==> src/rtl/pic_pkg.sv <==
`default_nettype none
// pic_pkg: shared widths, acknowledge-state encoding and priority helper for the 8259 acknowledge path.
package pic_pkg;

  localparam int IR_W = 8;
  localparam int ID_W = 3;
  localparam logic [ID_W-1:0] SPURIOUS_ID = 3'd7;

  typedef enum logic [1:0] {
    IDLE  = 2'd0,
    ACK1  = 2'd1,
    WAIT2 = 2'd2,
    ACK2  = 2'd3
  } state_t;

  // Index of the lowest set bit (IR0 has the highest priority); 0 when v is empty.
  function automatic logic [ID_W-1:0] prio_first(input logic [IR_W-1:0] v);
    logic [ID_W-1:0] idx;
    idx = '0;
    for (int i = IR_W - 1; i >= 0; i--) begin
      if (v[i]) idx = ID_W'(i);
    end
    return idx;
  endfunction

endpackage
`default_nettype wire

==> src/rtl/prio_resolver.sv <==
`default_nettype none
// prio_resolver: fixed-priority pick of the highest pending candidate and the highest in-service level.
module prio_resolver
  import pic_pkg::*;
(
  input  logic [IR_W-1:0] cand,
  input  logic [IR_W-1:0] isr,
  output logic [ID_W-1:0] req_id,
  output logic            req_valid,
  output logic [ID_W-1:0] isr_top_id,
  output logic            isr_any
);

  assign req_id     = prio_first(cand);
  assign req_valid  = |cand;
  assign isr_top_id = prio_first(isr);
  assign isr_any    = |isr;

endmodule
`default_nettype wire

==> src/rtl/inta_sequencer.sv <==
`default_nettype none
// inta_sequencer: resolves pending IRQs, raises int_out and steps through the two INTA cycles,
// maintaining the in-service register and driving the vector byte in the second cycle.
module inta_sequencer
  import pic_pkg::*;
#(
  parameter int SYNC_STAGES = 2
) (
  input  logic            clk,
  input  logic            rst_n,
  input  logic            inta_n,
  input  logic [IR_W-1:0] irq_pend,
  input  logic [IR_W-1:0] imr,
  input  logic [4:0]      vec_base,
  input  logic            sngl,
  input  logic            sp,
  input  logic [IR_W-1:0] slave_map,
  input  logic            aeoi,
  input  logic            eoi,
  input  logic            vec_flag,
  output logic            int_out,
  output logic            pulse1,
  output logic            pulse2,
  output logic [ID_W-1:0] intr_id,
  output logic [IR_W-1:0] isr,
  output logic [IR_W-1:0] irr_clr,
  output logic [7:0]      data_out,
  output logic            data_oe
);

  logic [SYNC_STAGES-1:0] sync_q;
  logic                   inta_s;
  state_t                 state, state_nxt;
  logic                   spurious_q;

  logic [IR_W-1:0] cand;
  logic [ID_W-1:0] req_id, isr_top_id;
  logic            req_valid, isr_any;
  logic            ack1_entry, ack2_exit, drive_nxt;
  logic [IR_W-1:0] set_mask, eoi_mask, aeoi_mask;

  // Synchronizer idles high so reset never looks like an acknowledge.
  always_ff @(posedge clk or negedge rst_n) begin
    if (!rst_n) sync_q <= '1;
    else        sync_q <= {sync_q[SYNC_STAGES-2:0], inta_n};
  end
  assign inta_s = sync_q[SYNC_STAGES-1];

  assign cand = irq_pend & ~imr;

  prio_resolver u_prio (
    .cand       (cand),
    .isr        (isr),
    .req_id     (req_id),
    .req_valid  (req_valid),
    .isr_top_id (isr_top_id),
    .isr_any    (isr_any)
  );

  always_comb begin
    state_nxt = state;
    case (state)
      IDLE:    if (!inta_s) state_nxt = ACK1;
      ACK1:    if (inta_s)  state_nxt = WAIT2;
      WAIT2:   if (!inta_s) state_nxt = ACK2;
      ACK2:    if (inta_s)  state_nxt = IDLE;
      default: state_nxt = IDLE;
    endcase
  end

  assign ack1_entry = (state == IDLE) && !inta_s;
  assign ack2_exit  = (state == ACK2) && inta_s;

  // EOI clears act on the pre-set ISR; the ACK1 set is OR-ed in afterwards.
  assign set_mask  = (ack1_entry && req_valid) ? (IR_W'(1) << req_id) : '0;
  assign eoi_mask  = (eoi && isr_any) ? (IR_W'(1) << isr_top_id) : '0;
  assign aeoi_mask = (aeoi && ack2_exit && !spurious_q) ? (IR_W'(1) << intr_id) : '0;

  assign drive_nxt = sngl | (sp & ~slave_map[intr_id]) | (~sp & vec_flag);

  assign int_out = (state == IDLE) && req_valid && (!isr_any || (req_id < isr_top_id));

  always_ff @(posedge clk or negedge rst_n) begin
    if (!rst_n) begin
      state      <= IDLE;
      isr        <= '0;
      intr_id    <= '0;
      spurious_q <= 1'b0;
      irr_clr    <= '0;
      pulse1     <= 1'b0;
      pulse2     <= 1'b0;
      data_out   <= '0;
      data_oe    <= 1'b0;
    end else begin
      state   <= state_nxt;
      isr     <= (isr & ~(eoi_mask | aeoi_mask)) | set_mask;
      irr_clr <= set_mask;
      pulse1  <= (state_nxt == ACK1);
      pulse2  <= (state_nxt == ACK2);
      if (ack1_entry) begin
        intr_id    <= req_valid ? req_id : SPURIOUS_ID;
        spurious_q <= !req_valid;
      end
      data_oe  <= (state_nxt == ACK2) && drive_nxt;
      data_out <= (state_nxt == ACK2) ? {vec_base, intr_id} : '0;
    end
  end

endmodule
`default_nettype wire

==> config.mk <==
export PLATFORM = ihp-sg13g2
export DESIGN_NAME = inta_sequencer
export DESIGN_NICKNAME = d
export VERILOG_FILES = /design/src/rtl/pic_pkg.sv /design/src/rtl/prio_resolver.sv /design/src/rtl/inta_sequencer.sv
export SDC_FILE = /design/constraint.sdc
export NUM_CORES = 1
export LEC_CHECK = 0
export BUFFER_PORTS_ARGS = -buffer_cell sg13g2_buf_4
export CORE_ASPECT_RATIO = 1.5
export CORE_UTILIZATION = 50
export DETAILED_ROUTE_END_ITERATION = 16
export HOLD_SLACK_MARGIN = 0.1
export PLACE_DENSITY = 0.85
export SETUP_SLACK_MARGIN = 0.5
export SLEW_MARGIN = 20
export SYNTH_ARGS = -nofsm -noshare
export SYNTH_HDL_FRONTEND = slang
export SYNTH_SLANG_ARGS = --single-unit
==> constraint.sdc <==
create_clock -name clk -period 1.2 [get_ports clk]
set_input_delay 0.24 -clock clk [delete_from_list [all_inputs] [get_ports clk]]
set_output_delay 0.24 -clock clk [all_outputs]
set_load 0.03 [all_outputs]
==> results of run 1 <==
==> cells in the mapped netlist, types with 3 or more instances <==
cell type,count
sg13g2_a21o_1,4
sg13g2_a21oi_1,5
sg13g2_and2_1,13
sg13g2_dfrbpq_1,35
sg13g2_inv_1,16
sg13g2_nand2_1,13
sg13g2_nand2b_1,10
sg13g2_nand2b_2,3
sg13g2_nand4_1,3
sg13g2_nor2_1,14
sg13g2_nor2b_1,13
sg13g2_nor3_1,7
sg13g2_o21ai_1,16
sg13g2_or2_1,5
==> through the flow <==
stage               area (um^2)  setup WS, ns  instances  utilization, %
floorplan                  3100        -0.161        176               -
global placement           4380        -0.118        288            76.2
detailed placement         4380        -0.142        288            76.2
CTS                        5310        -0.323        346            92.5
==> logic make-up after synthesis <==
logic type             Yosys count  synth area share (%)
buffers and inverters           18                  3.40
multiplexers                     4                  3.70
AO/OA/AOI/OAI                   29                  9.60
AND/OR/NAND/NOR                 89                  26.5
XOR/XNOR                         1                 0.477
flip-flops                      35                  56.4
==> timing repair <==
action / in CTS
setup buffers: 42
pin swaps: 14
gates resized for setup: 70
endpoints found under the setup margin: 55
gates cloned: 0
==> impl_metrics.prom, run 1 <==
# TYPE chip_impl_metric gauge
chip_impl_info{name="result_of_the_run",value="aborted with a tool error"} 1
chip_impl_info{name="stop_stage",value="global routing (5_1_grt)"} 1
chip_impl_info{name="toolErrorMsg",value="[ERROR DPL-0038] Utilization greater than 100%, impossible to legalize"} 1
chip_impl_info{name="synth.largest_area_cell",value="sg13g2_dfrbpq_1"} 1
chip_impl_metric{name="dp_hpwl",unit="mm"} 6.20
chip_impl_info{name="clock_tree.root_cell",value="sg13g2_buf_4"} 1
chip_impl_metric{name="grt_start_max_net_pins",unit=""} 9
chip_impl_metric{name="synth.top_cell.area_share",unit="%"} 56.4
chip_impl_info{name="grt_repair_worst_endpoint",value="isr[7]$_DFF_PN0_/D"} 1
chip_impl_metric{name="post_synth_cell_types",unit=""} 27
chip_impl_metric{name="cts_inserted_buffers",unit=""} 9
chip_impl_metric{name="number_of_h_tree_levels",unit=""} 3
chip_impl_metric{name="die-width",unit="um"} 98.7
chip_impl_metric{name="clkSinkCount",unit=""} 35
chip_impl_metric{name="gpl.final_weighted_congestion",unit=""} 0.518
chip_impl_metric{name="initial_utilization",unit="%"} 52.9
chip_impl_metric{name="postSynthNetCount",unit=""} 213
chip_impl_metric{name="ffs_latches_synth",unit=""} 35
chip_impl_metric{name="clock_path_buffers",unit=""} 2
chip_impl_metric{name="port-buffer-count",unit=""} 67
chip_impl_info{name="ys_top_cells_by_area",value="sg13g2_dfrbpq_1 (56%), sg13g2_o21ai_1 (4.8%), sg13g2_and2_1 (3.9%), sg13g2_nor2b_1 (3.9%), sg13g2_nor2_1 (3.3%)"} 1
chip_impl_metric{name="pin_count",unit=""} 68
chip_impl_metric{name="ys.warnings.count",unit=""} 1
chip_impl_metric{name="chipHeight",unit="um"} 131
chip_impl_metric{name="avgSynthCellArea",unit="um^2"} 17.3
chip_impl_metric{name="post_cts_hold_buffer_count",unit=""} 0
chip_impl_metric{name="postSynthCellCount",unit=""} 176
chip_impl_metric{name="placement_rows",unit=""} 24
chip_impl_metric{name="synth_area",unit="um^2"} 3040
chip_impl_metric{name="synth.yosys.seq_area_share",unit="%"} 56.4
chip_impl_info{name="worstEpCategory",value="register input"} 1
chip_impl_info{name="postSynth.topFlopCell",value="sg13g2_dfrbpq_1"} 1
==> inputs of run 2 (changes only) <==
--- a/config.mk
+++ b/config.mk
@@ -6,12 +6,9 @@
 export NUM_CORES = 1
 export LEC_CHECK = 0
 export BUFFER_PORTS_ARGS = -buffer_cell sg13g2_buf_4
-export CORE_ASPECT_RATIO = 1.5
-export CORE_UTILIZATION = 50
+export CORE_UTILIZATION = 35
 export DETAILED_ROUTE_END_ITERATION = 16
-export HOLD_SLACK_MARGIN = 0.1
-export PLACE_DENSITY = 0.85
-export SETUP_SLACK_MARGIN = 0.5
+export PLACE_DENSITY_LB_ADDON = 0.15
 export SLEW_MARGIN = 20
 export SYNTH_ARGS = -nofsm -noshare
 export SYNTH_HDL_FRONTEND = slang
==> run 2 against run 1 <==
The flow now finishes, with violations (negative setup slack). Synthesized cell count stayed put. Area after synthesis stayed put.
==> impl_metrics.prom, run 2 <==
# TYPE chip_impl_metric gauge
chip_impl_info{name="result_of_the_run",value="finished with violations"} 1
chip_impl_info{name="violations",value="negative setup slack"} 1
chip_impl_metric{name="vias_per_cell",unit=""} 5.03
chip_impl_metric{name="grt_usage",unit="%"} 5.76
chip_impl_metric{name="worst_clock_skew",unit="ns"} 0.00364
chip_impl_metric{name="placeableCoreArea",unit="um^2"} 8400
chip_impl_metric{name="hold_viol_final",unit=""} 0
chip_impl_metric{name="setup_viol",unit=""} 1
chip_impl_metric{name="ys.warnings.count",unit=""} 1
chip_impl_metric{name="layout_worst_path_cycle_share",unit="%"} 124
chip_impl_info{name="synth.largest_area_cell",value="sg13g2_dfrbpq_1"} 1
chip_impl_info{name="crit_path_cell_trace",value="nor2b_2 -> o21ai_1 -> a21o_1 -> nand3b_1 -> a21o_1 -> a221oi_1 -> buf_4"} 1
chip_impl_metric{name="floorplan.tapcells",unit=""} 0
chip_impl_metric{name="critPathMaxStageDelay",unit="ns"} 0.19
chip_impl_metric{name="synth.yosys.seq_area_share",unit="%"} 56.4
chip_impl_metric{name="wire_per_inst",unit="um"} 21.6
chip_impl_info{name="hold_class",value="in -> reg"} 1
chip_impl_metric{name="clkSinkCount",unit=""} 35
chip_impl_metric{name="postSynthCellCount",unit=""} 176
chip_impl_info{name="crit_path_category",value="reg -> out"} 1
chip_impl_info{name="rsz0062_at_grt",value="yes"} 1
chip_impl_metric{name="clk_latency",unit="ns"} 0.21
chip_impl_metric{name="ffs_latches_synth",unit=""} 35
chip_impl_metric{name="finish.net_count",unit=""} 335
chip_impl_metric{name="cp.required",unit="ns"} 0.96
chip_impl_metric{name="timing.max_slew.rel_slack",unit="%"} 91.5
chip_impl_metric{name="layout_min_cycle_time",unit="ns"} 1.49
chip_impl_info{name="post_synth_most_frequent_cells",value="sg13g2_dfrbpq_1 (35), sg13g2_inv_1 (16), sg13g2_o21ai_1 (16)"} 1
chip_impl_metric{name="nFillCells",unit=""} 500
chip_impl_info{name="mostFrequentLayoutCell",value="sg13g2_buf_4"} 1
chip_impl_metric{name="finalMaxSlewViolations",unit=""} 0
chip_impl_metric{name="drv_cap",unit=""} 0
chip_impl_metric{name="drt-total-wl",unit="mm"} 6.50
chip_impl_metric{name="gpl.final_weighted_congestion",unit=""} 0.531
chip_impl_info{name="postSynth.topFlopCell",value="sg13g2_dfrbpq_1"} 1
chip_impl_info{name="cts_tree",value="built"} 1
chip_impl_metric{name="clock_path_buffers",unit=""} 2
chip_impl_metric{name="drtAntennaViolNets",unit=""} 0
chip_impl_metric{name="whs",unit="ns"} 0.141
chip_impl_metric{name="avgSynthCellArea",unit="um^2"} 17.3
chip_impl_metric{name="max_slew.worst_pin.slew",unit="ns"} 0.213
chip_impl_info{name="clock_tree.root_cell",value="sg13g2_buf_4"} 1
chip_impl_metric{name="synth.top_cell.area_share",unit="%"} 56.4
chip_impl_metric{name="grt_start_max_net_pins",unit=""} 9
chip_impl_metric{name="synthToLayoutAreaGrowth",unit="%"} 48.3
chip_impl_info{name="slowest_stage",value="sg13g2_dfrbpq_2"} 1
chip_impl_metric{name="synth_area",unit="um^2"} 3040
chip_impl_metric{name="dpl_cell_area",unit="um^2"} 4340
chip_impl_metric{name="worstPathArrival",unit="ns"} 1.25
chip_impl_metric{name="dp_hpwl",unit="mm"} 5.44
chip_impl_info{name="worstSetupEndpointType",value="output port"} 1
chip_impl_metric{name="fin_ws",unit="ns"} -0.293
chip_impl_metric{name="placement_rows",unit=""} 24
chip_impl_metric{name="max-vdd-ir-drop",unit="V"} 0.00574
chip_impl_metric{name="layout.cell_area.non_filler",unit="um^2"} 4510
chip_impl_metric{name="clk_pin_slew",unit="ns"} 0.04
chip_impl_info{name="mostFrequentLayoutCells",value="sg13g2_buf_4 (76), sg13g2_buf_1 (42), sg13g2_dfrbpq_1 (33)"} 1
chip_impl_info{name="critical-path-top-delay-family",value="compound AO/OA/AOI/OAI gates"} 1
chip_impl_metric{name="fin_util",unit="%"} 53.7
chip_impl_metric{name="antenna-diode-count",unit=""} 0
chip_impl_metric{name="drt_first_pass_iters",unit=""} 4
chip_impl_metric{name="total_number_of_vias",unit=""} 1514
chip_impl_metric{name="finalNonFillerCells",unit=""} 301
chip_impl_metric{name="dp.cells",unit=""} 287
chip_impl_metric{name="worst-path-buf-inv",unit=""} 1
chip_impl_info{name="synthMostInstantiatedCell",value="sg13g2_dfrbpq_1"} 1
chip_impl_metric{name="clock.fmax",unit="MHz"} 670
chip_impl_metric{name="fraction_of_final_layout_cells_sized_beyond_drive_strength_1",unit="%"} 29.6
chip_impl_metric{name="fanout_violations",unit=""} 0
chip_impl_metric{name="post_cts_hold_buffer_count",unit=""} 0
chip_impl_info{name="reg.largest.list",value="data_out (8), irr_clr (8), isr (8)"} 1
chip_impl_metric{name="grt_pass1_vias",unit=""} 1565
chip_impl_metric{name="drtIter0Drc",unit=""} 70
chip_impl_metric{name="p_leak",unit="uW"} 0.271
chip_impl_metric{name="chipHeight",unit="um"} 128
chip_impl_info{name="critPathMostFrequentCell",value="sg13g2_a21o_1"} 1
chip_impl_metric{name="worst-path-max-fanout",unit=""} 2
chip_impl_metric{name="postSynthNetCount",unit=""} 213
chip_impl_metric{name="initial_utilization",unit="%"} 36.2
chip_impl_metric{name="port-buffer-count",unit=""} 67
chip_impl_info{name="ys_top_cells_by_area",value="sg13g2_dfrbpq_1 (56%), sg13g2_o21ai_1 (4.8%), sg13g2_and2_1 (3.9%), sg13g2_nor2b_1 (3.9%), sg13g2_nor2_1 (3.3%)"} 1
chip_impl_metric{name="number_of_h_tree_levels",unit=""} 3
chip_impl_metric{name="fin_tns_setup",unit="ns"} -0.293
chip_impl_metric{name="cts_inserted_buffers",unit=""} 9
chip_impl_metric{name="drc",unit=""} 0
chip_impl_metric{name="die-width",unit="um"} 128
chip_impl_metric{name="antenna_found_initial",unit=""} 0
chip_impl_metric{name="floorplan.die_area",unit="um^2"} 16400
chip_impl_metric{name="grt_pass1_wl",unit="mm"} 10.1
chip_impl_metric{name="post_synth_cell_types",unit=""} 27
chip_impl_metric{name="grt_total_ovfl",unit=""} 0
chip_impl_info{name="cp-start-kind",value="flip-flop"} 1
chip_impl_metric{name="pin_count",unit=""} 68
chip_impl_metric{name="power-per-cell-area",unit="nW/um^2"} 829
run 2: report_power, final:
part | switching [uW] | total [uW] | internal, uW
clock | 261 | 548 | 287
sequential | 121 | 2000 | 1880
combinational | 583 | 1190 | 605
total | 966 | 3740 | 2770
run 2: worst reg2reg max path: stages (launching register included):
cell and delay [ns]:
sg13g2_dfrbpq_2 0.18, sg13g2_buf_2 0.08, sg13g2_nor2_1 0.09, sg13g2_buf_1 0.11, sg13g2_nand3_1 0.16, sg13g2_nor3_2 0.14
sg13g2_nor2b_1 0.13, sg13g2_o21ai_1 0.08
run 2: path summary, 6_finish.rpt:
kind | from | end | slack (ns) | cells past startpoint
max | isr[7] | int_out | -0.29 | 7
max in group asynchronous | rst_n | isr[2] | 0.69 | 2
min in group asynchronous | rst_n | data_out[2] | 0.24 | 1
max reg2reg | isr[1] | isr[6] | 0.10 | 7
min reg2reg | sync_q[0] | sync_q[1] | 0.20 | 0
min | inta_n | sync_q[0] | 0.14 | 2
run 2: layer usage:
layer | part of all wire [%] | global-route usage, % | wire (um)
Metal2 | 56 | 14.5 | 3620
Metal3 | 44 | 9.12 | 2850
Metal4 | 0.45 | 0 | 29
Metal5 | 0 | 0 | 0
run 2: cell type report:
cell class / instances / area, um^2 / share of cell area (%)
inverter: 16 / 87.1 / 1.93
multi-input combinational: 123 / 1240 / 27.4
clock inverter: 5 / 27.2 / 0.603
timing repair buffer: 113 / 1310 / 29.1
sequential: 35 / 1720 / 38.1
clock buffer: 9 / 131 / 2.90
run 2: repair_timing:
action                     4_1_cts  5_1_grt
setup endpoints to repair        1        2
setup buffers                    0        0
resized for setup                1        1
pin swaps                        0        0
run 2: metrics by stage:
stage          setup slack, ns  total power [uW]
2_1_floorplan           -0.161              2670
3_3_place_gp            -0.128              3210
3_5_place_dp            -0.160              3210
4_1_cts                 -0.308              3780
5_1_grt                 -0.424              3950
6_report                -0.293              3740
run 2: cell families after synthesis:
logic type             after synthesis  share of synthesized area, %
flip-flops                          35                          56.4
multiplexers                         4                          3.70
XOR/XNOR                             1                         0.477
buffers and inverters               18                          3.40
AND/OR/NAND/NOR                     89                          26.5
AO/OA/AOI/OAI                       29                          9.60
Note: power is estimated with default switching activity, not from simulation.
==> inputs of run 3 (changes only) <==
--- a/config.mk
+++ b/config.mk
@@ -6,6 +6,7 @@
 export NUM_CORES = 1
 export LEC_CHECK = 0
 export BUFFER_PORTS_ARGS = -buffer_cell sg13g2_buf_4
+export CORE_MARGIN = 30
 export CORE_UTILIZATION = 35
 export DETAILED_ROUTE_END_ITERATION = 16
 export PLACE_DENSITY_LB_ADDON = 0.15
==> run 3 against run 2 <==
The flow still finishes with violations (negative setup slack). Utilization rose by 0.54 points. Total power rose by 1.4%. Global-route usage fell by 1.3 points. Worst setup slack barely moved. Critical path depth did not move. Hold slack got worse by 0.0067 ns. Count of clock-buffer cells in the layout rose by 2. Critical path type unchanged.
==> impl_metrics.prom, run 3 (synthesized netlist as in run 2, its figures left out) <==
# TYPE chip_impl_metric gauge
chip_impl_info{name="result_of_the_run",value="finished with violations"} 1
chip_impl_info{name="violations",value="negative setup slack"} 1
chip_impl_metric{name="dp_hpwl",unit="mm"} 6.41
chip_impl_metric{name="clock.fmax",unit="MHz"} 670
chip_impl_metric{name="dp.cells",unit=""} 293
chip_impl_metric{name="drtAntennaViolNets",unit=""} 0
chip_impl_metric{name="cp.required",unit="ns"} 0.96
chip_impl_metric{name="number_of_h_tree_levels",unit=""} 3
chip_impl_metric{name="post_cts_hold_buffer_count",unit=""} 0
chip_impl_metric{name="setup_viol",unit=""} 1
chip_impl_metric{name="placement_rows",unit=""} 24
chip_impl_info{name="worstSetupEndpointType",value="output port"} 1
chip_impl_metric{name="finish.net_count",unit=""} 341
chip_impl_metric{name="cts_inserted_buffers",unit=""} 9
chip_impl_metric{name="drv_cap",unit=""} 0
chip_impl_metric{name="drc",unit=""} 0
chip_impl_info{name="reg.largest.list",value="data_out (8), irr_clr (8), isr (8)"} 1
chip_impl_metric{name="clock_path_buffers",unit=""} 2
chip_impl_metric{name="clk_latency",unit="ns"} 0.22
chip_impl_metric{name="number_of_cells_on_the_worst_hold_path",unit=""} 2
chip_impl_metric{name="antenna_found_initial",unit=""} 0
chip_impl_metric{name="hold_viol_final",unit=""} 0
chip_impl_metric{name="r2r_depth",unit=""} 7
chip_impl_metric{name="layout.cell_area.non_filler",unit="um^2"} 4560
chip_impl_info{name="rsz0062_at_grt",value="yes"} 1
chip_impl_metric{name="fin_ws",unit="ns"} -0.294
chip_impl_info{name="hold_class",value="in -> reg"} 1
chip_impl_metric{name="drtIter0Drc",unit=""} 58
chip_impl_metric{name="grt_total_ovfl",unit=""} 0
chip_impl_metric{name="port-buffer-count",unit=""} 67
chip_impl_metric{name="grt_start_max_net_pins",unit=""} 9
chip_impl_metric{name="layout_min_cycle_time",unit="ns"} 1.49
chip_impl_metric{name="die-width",unit="um"} 153
chip_impl_metric{name="worstPathArrival",unit="ns"} 1.25
chip_impl_metric{name="layout_worst_path_cycle_share",unit="%"} 124
chip_impl_metric{name="placeableCoreArea",unit="um^2"} 8400
chip_impl_metric{name="floorplan.die_area",unit="um^2"} 23500
chip_impl_metric{name="wire_per_inst",unit="um"} 24.5
chip_impl_metric{name="grt_pass1_vias",unit=""} 1652
chip_impl_metric{name="clkSinkCount",unit=""} 35
chip_impl_metric{name="whs",unit="ns"} 0.134
chip_impl_metric{name="gpl.final_weighted_congestion",unit=""} 0.522
chip_impl_metric{name="fraction_of_final_layout_cells_sized_beyond_drive_strength_1",unit="%"} 27.5
chip_impl_info{name="clock_tree.root_cell",value="sg13g2_buf_4"} 1
chip_impl_metric{name="synthToLayoutAreaGrowth",unit="%"} 49.8
chip_impl_metric{name="fanout_violations",unit=""} 0
chip_impl_metric{name="max-vdd-ir-drop",unit="V"} 0.00853
chip_impl_metric{name="initial_utilization",unit="%"} 36.2
chip_impl_metric{name="grt_pass1_wl",unit="mm"} 11.3
chip_impl_metric{name="drt_first_pass_iters",unit=""} 4
chip_impl_info{name="cts_tree",value="built"} 1
chip_impl_metric{name="max_slew.worst_pin.slew",unit="ns"} 0.214
chip_impl_metric{name="vias_per_cell",unit=""} 5.00
chip_impl_metric{name="fin_tns_setup",unit="ns"} -0.294
chip_impl_metric{name="total_number_of_vias",unit=""} 1544
chip_impl_metric{name="p_leak",unit="uW"} 0.267
chip_impl_metric{name="clk_pin_slew",unit="ns"} 0.04
chip_impl_metric{name="timing.max_slew.rel_slack",unit="%"} 91.5
chip_impl_metric{name="fin_util",unit="%"} 54.2
chip_impl_metric{name="finalMaxSlewViolations",unit=""} 0
chip_impl_info{name="cp-start-kind",value="flip-flop"} 1
chip_impl_metric{name="pin_count",unit=""} 68
chip_impl_info{name="mostFrequentLayoutCell",value="sg13g2_buf_4"} 1
chip_impl_metric{name="chipHeight",unit="um"} 153
chip_impl_metric{name="drt-total-wl",unit="mm"} 7.56
chip_impl_metric{name="grt_usage",unit="%"} 4.49
chip_impl_metric{name="finalNonFillerCells",unit=""} 309
chip_impl_info{name="crit_path_category",value="reg -> out"} 1
chip_impl_metric{name="worst-path-max-fanout",unit=""} 2
chip_impl_metric{name="antenna-diode-count",unit=""} 0
chip_impl_metric{name="floorplan.tapcells",unit=""} 0
chip_impl_info{name="mostFrequentLayoutCells",value="sg13g2_buf_4 (76), sg13g2_buf_1 (53), sg13g2_dfrbpq_1 (33)"} 1
chip_impl_metric{name="dpl_cell_area",unit="um^2"} 4380
chip_impl_metric{name="power-per-cell-area",unit="nW/um^2"} 832
chip_impl_metric{name="worst_clock_skew",unit="ns"} 0.00523
run 3: cell types whose count changed in the layout (fill, tap and decap cells not counted), sizes merged:
cell	before	now
buf	122	130
run 3: worst max-delay path: stages, from the launching register on:
cell             delay (ns)
sg13g2_dfrbpq_2        0.19
sg13g2_nor2b_2         0.10
sg13g2_o21ai_1         0.08
sg13g2_a21o_1          0.14
sg13g2_nand3b_1        0.11
sg13g2_a21o_1          0.13
sg13g2_a221oi_1        0.14
sg13g2_buf_4           0.15
run 3: power by group:
group | switching [uW] | internal (uW)
Sequential | 119 | 1880
Clock | 286 | 306
Combinational | 586 | 613
Total | 991 | 2800
run 3: worst paths after layout:
kind	slack [ns]	start	to
worst max register to register	0.12	isr[1]	isr[6]
min in group asynchronous	0.23	rst_n	isr[3]
worst min-delay path	0.13	inta_n	sync_q[0]
worst min register to register	0.20	sync_q[0]	sync_q[1]
max in group asynchronous	0.69	rst_n	irr_clr[6]
worst max-delay path	-0.29	isr[7]	int_out
run 3: timing repair:
action | CTS | global route
resized for setup | 1 | 0
cloned | 0 | 0
pin swaps | 0 | 0
hold endpoints to repair | 0 | 0
setup buffers | 0 | 0
endpoints found under the setup margin | 1 | 1
run 3: layout make-up:
cell class / instances / area, um^2
clock buffer: 11 / 145
clock inverter: 5 / 27.2
fill: 500 / 3850
inverter: 16 / 87.1
multi-input combinational: 123 / 1230
sequential: 35 / 1720
timing repair buffer: 119 / 1350
run 3: metrics by stage:
stage	worst slack [ns]	total power [uW]
floorplan	-0.161	2670
global placement	-0.128	3230
detailed placement	-0.171	3230
CTS	-0.324	3840
global route	-0.407	4000
finish	-0.294	3790
run 3: metal layers:
| metal | part of all wire, % | global-route usage [%] | up-vias | wire, um |
|---|---|---|---|---|
| Metal1 | - | - | 877 | - |
| Metal2 | 54 | 10.8 | 650 | 4050 |
| Metal3 | 45 | 7.52 | 17 | 3370 |
| Metal4 | 1.7 | 0 | 0 | 132 |
| Metal5 | 0 | 0 | - | 0 |
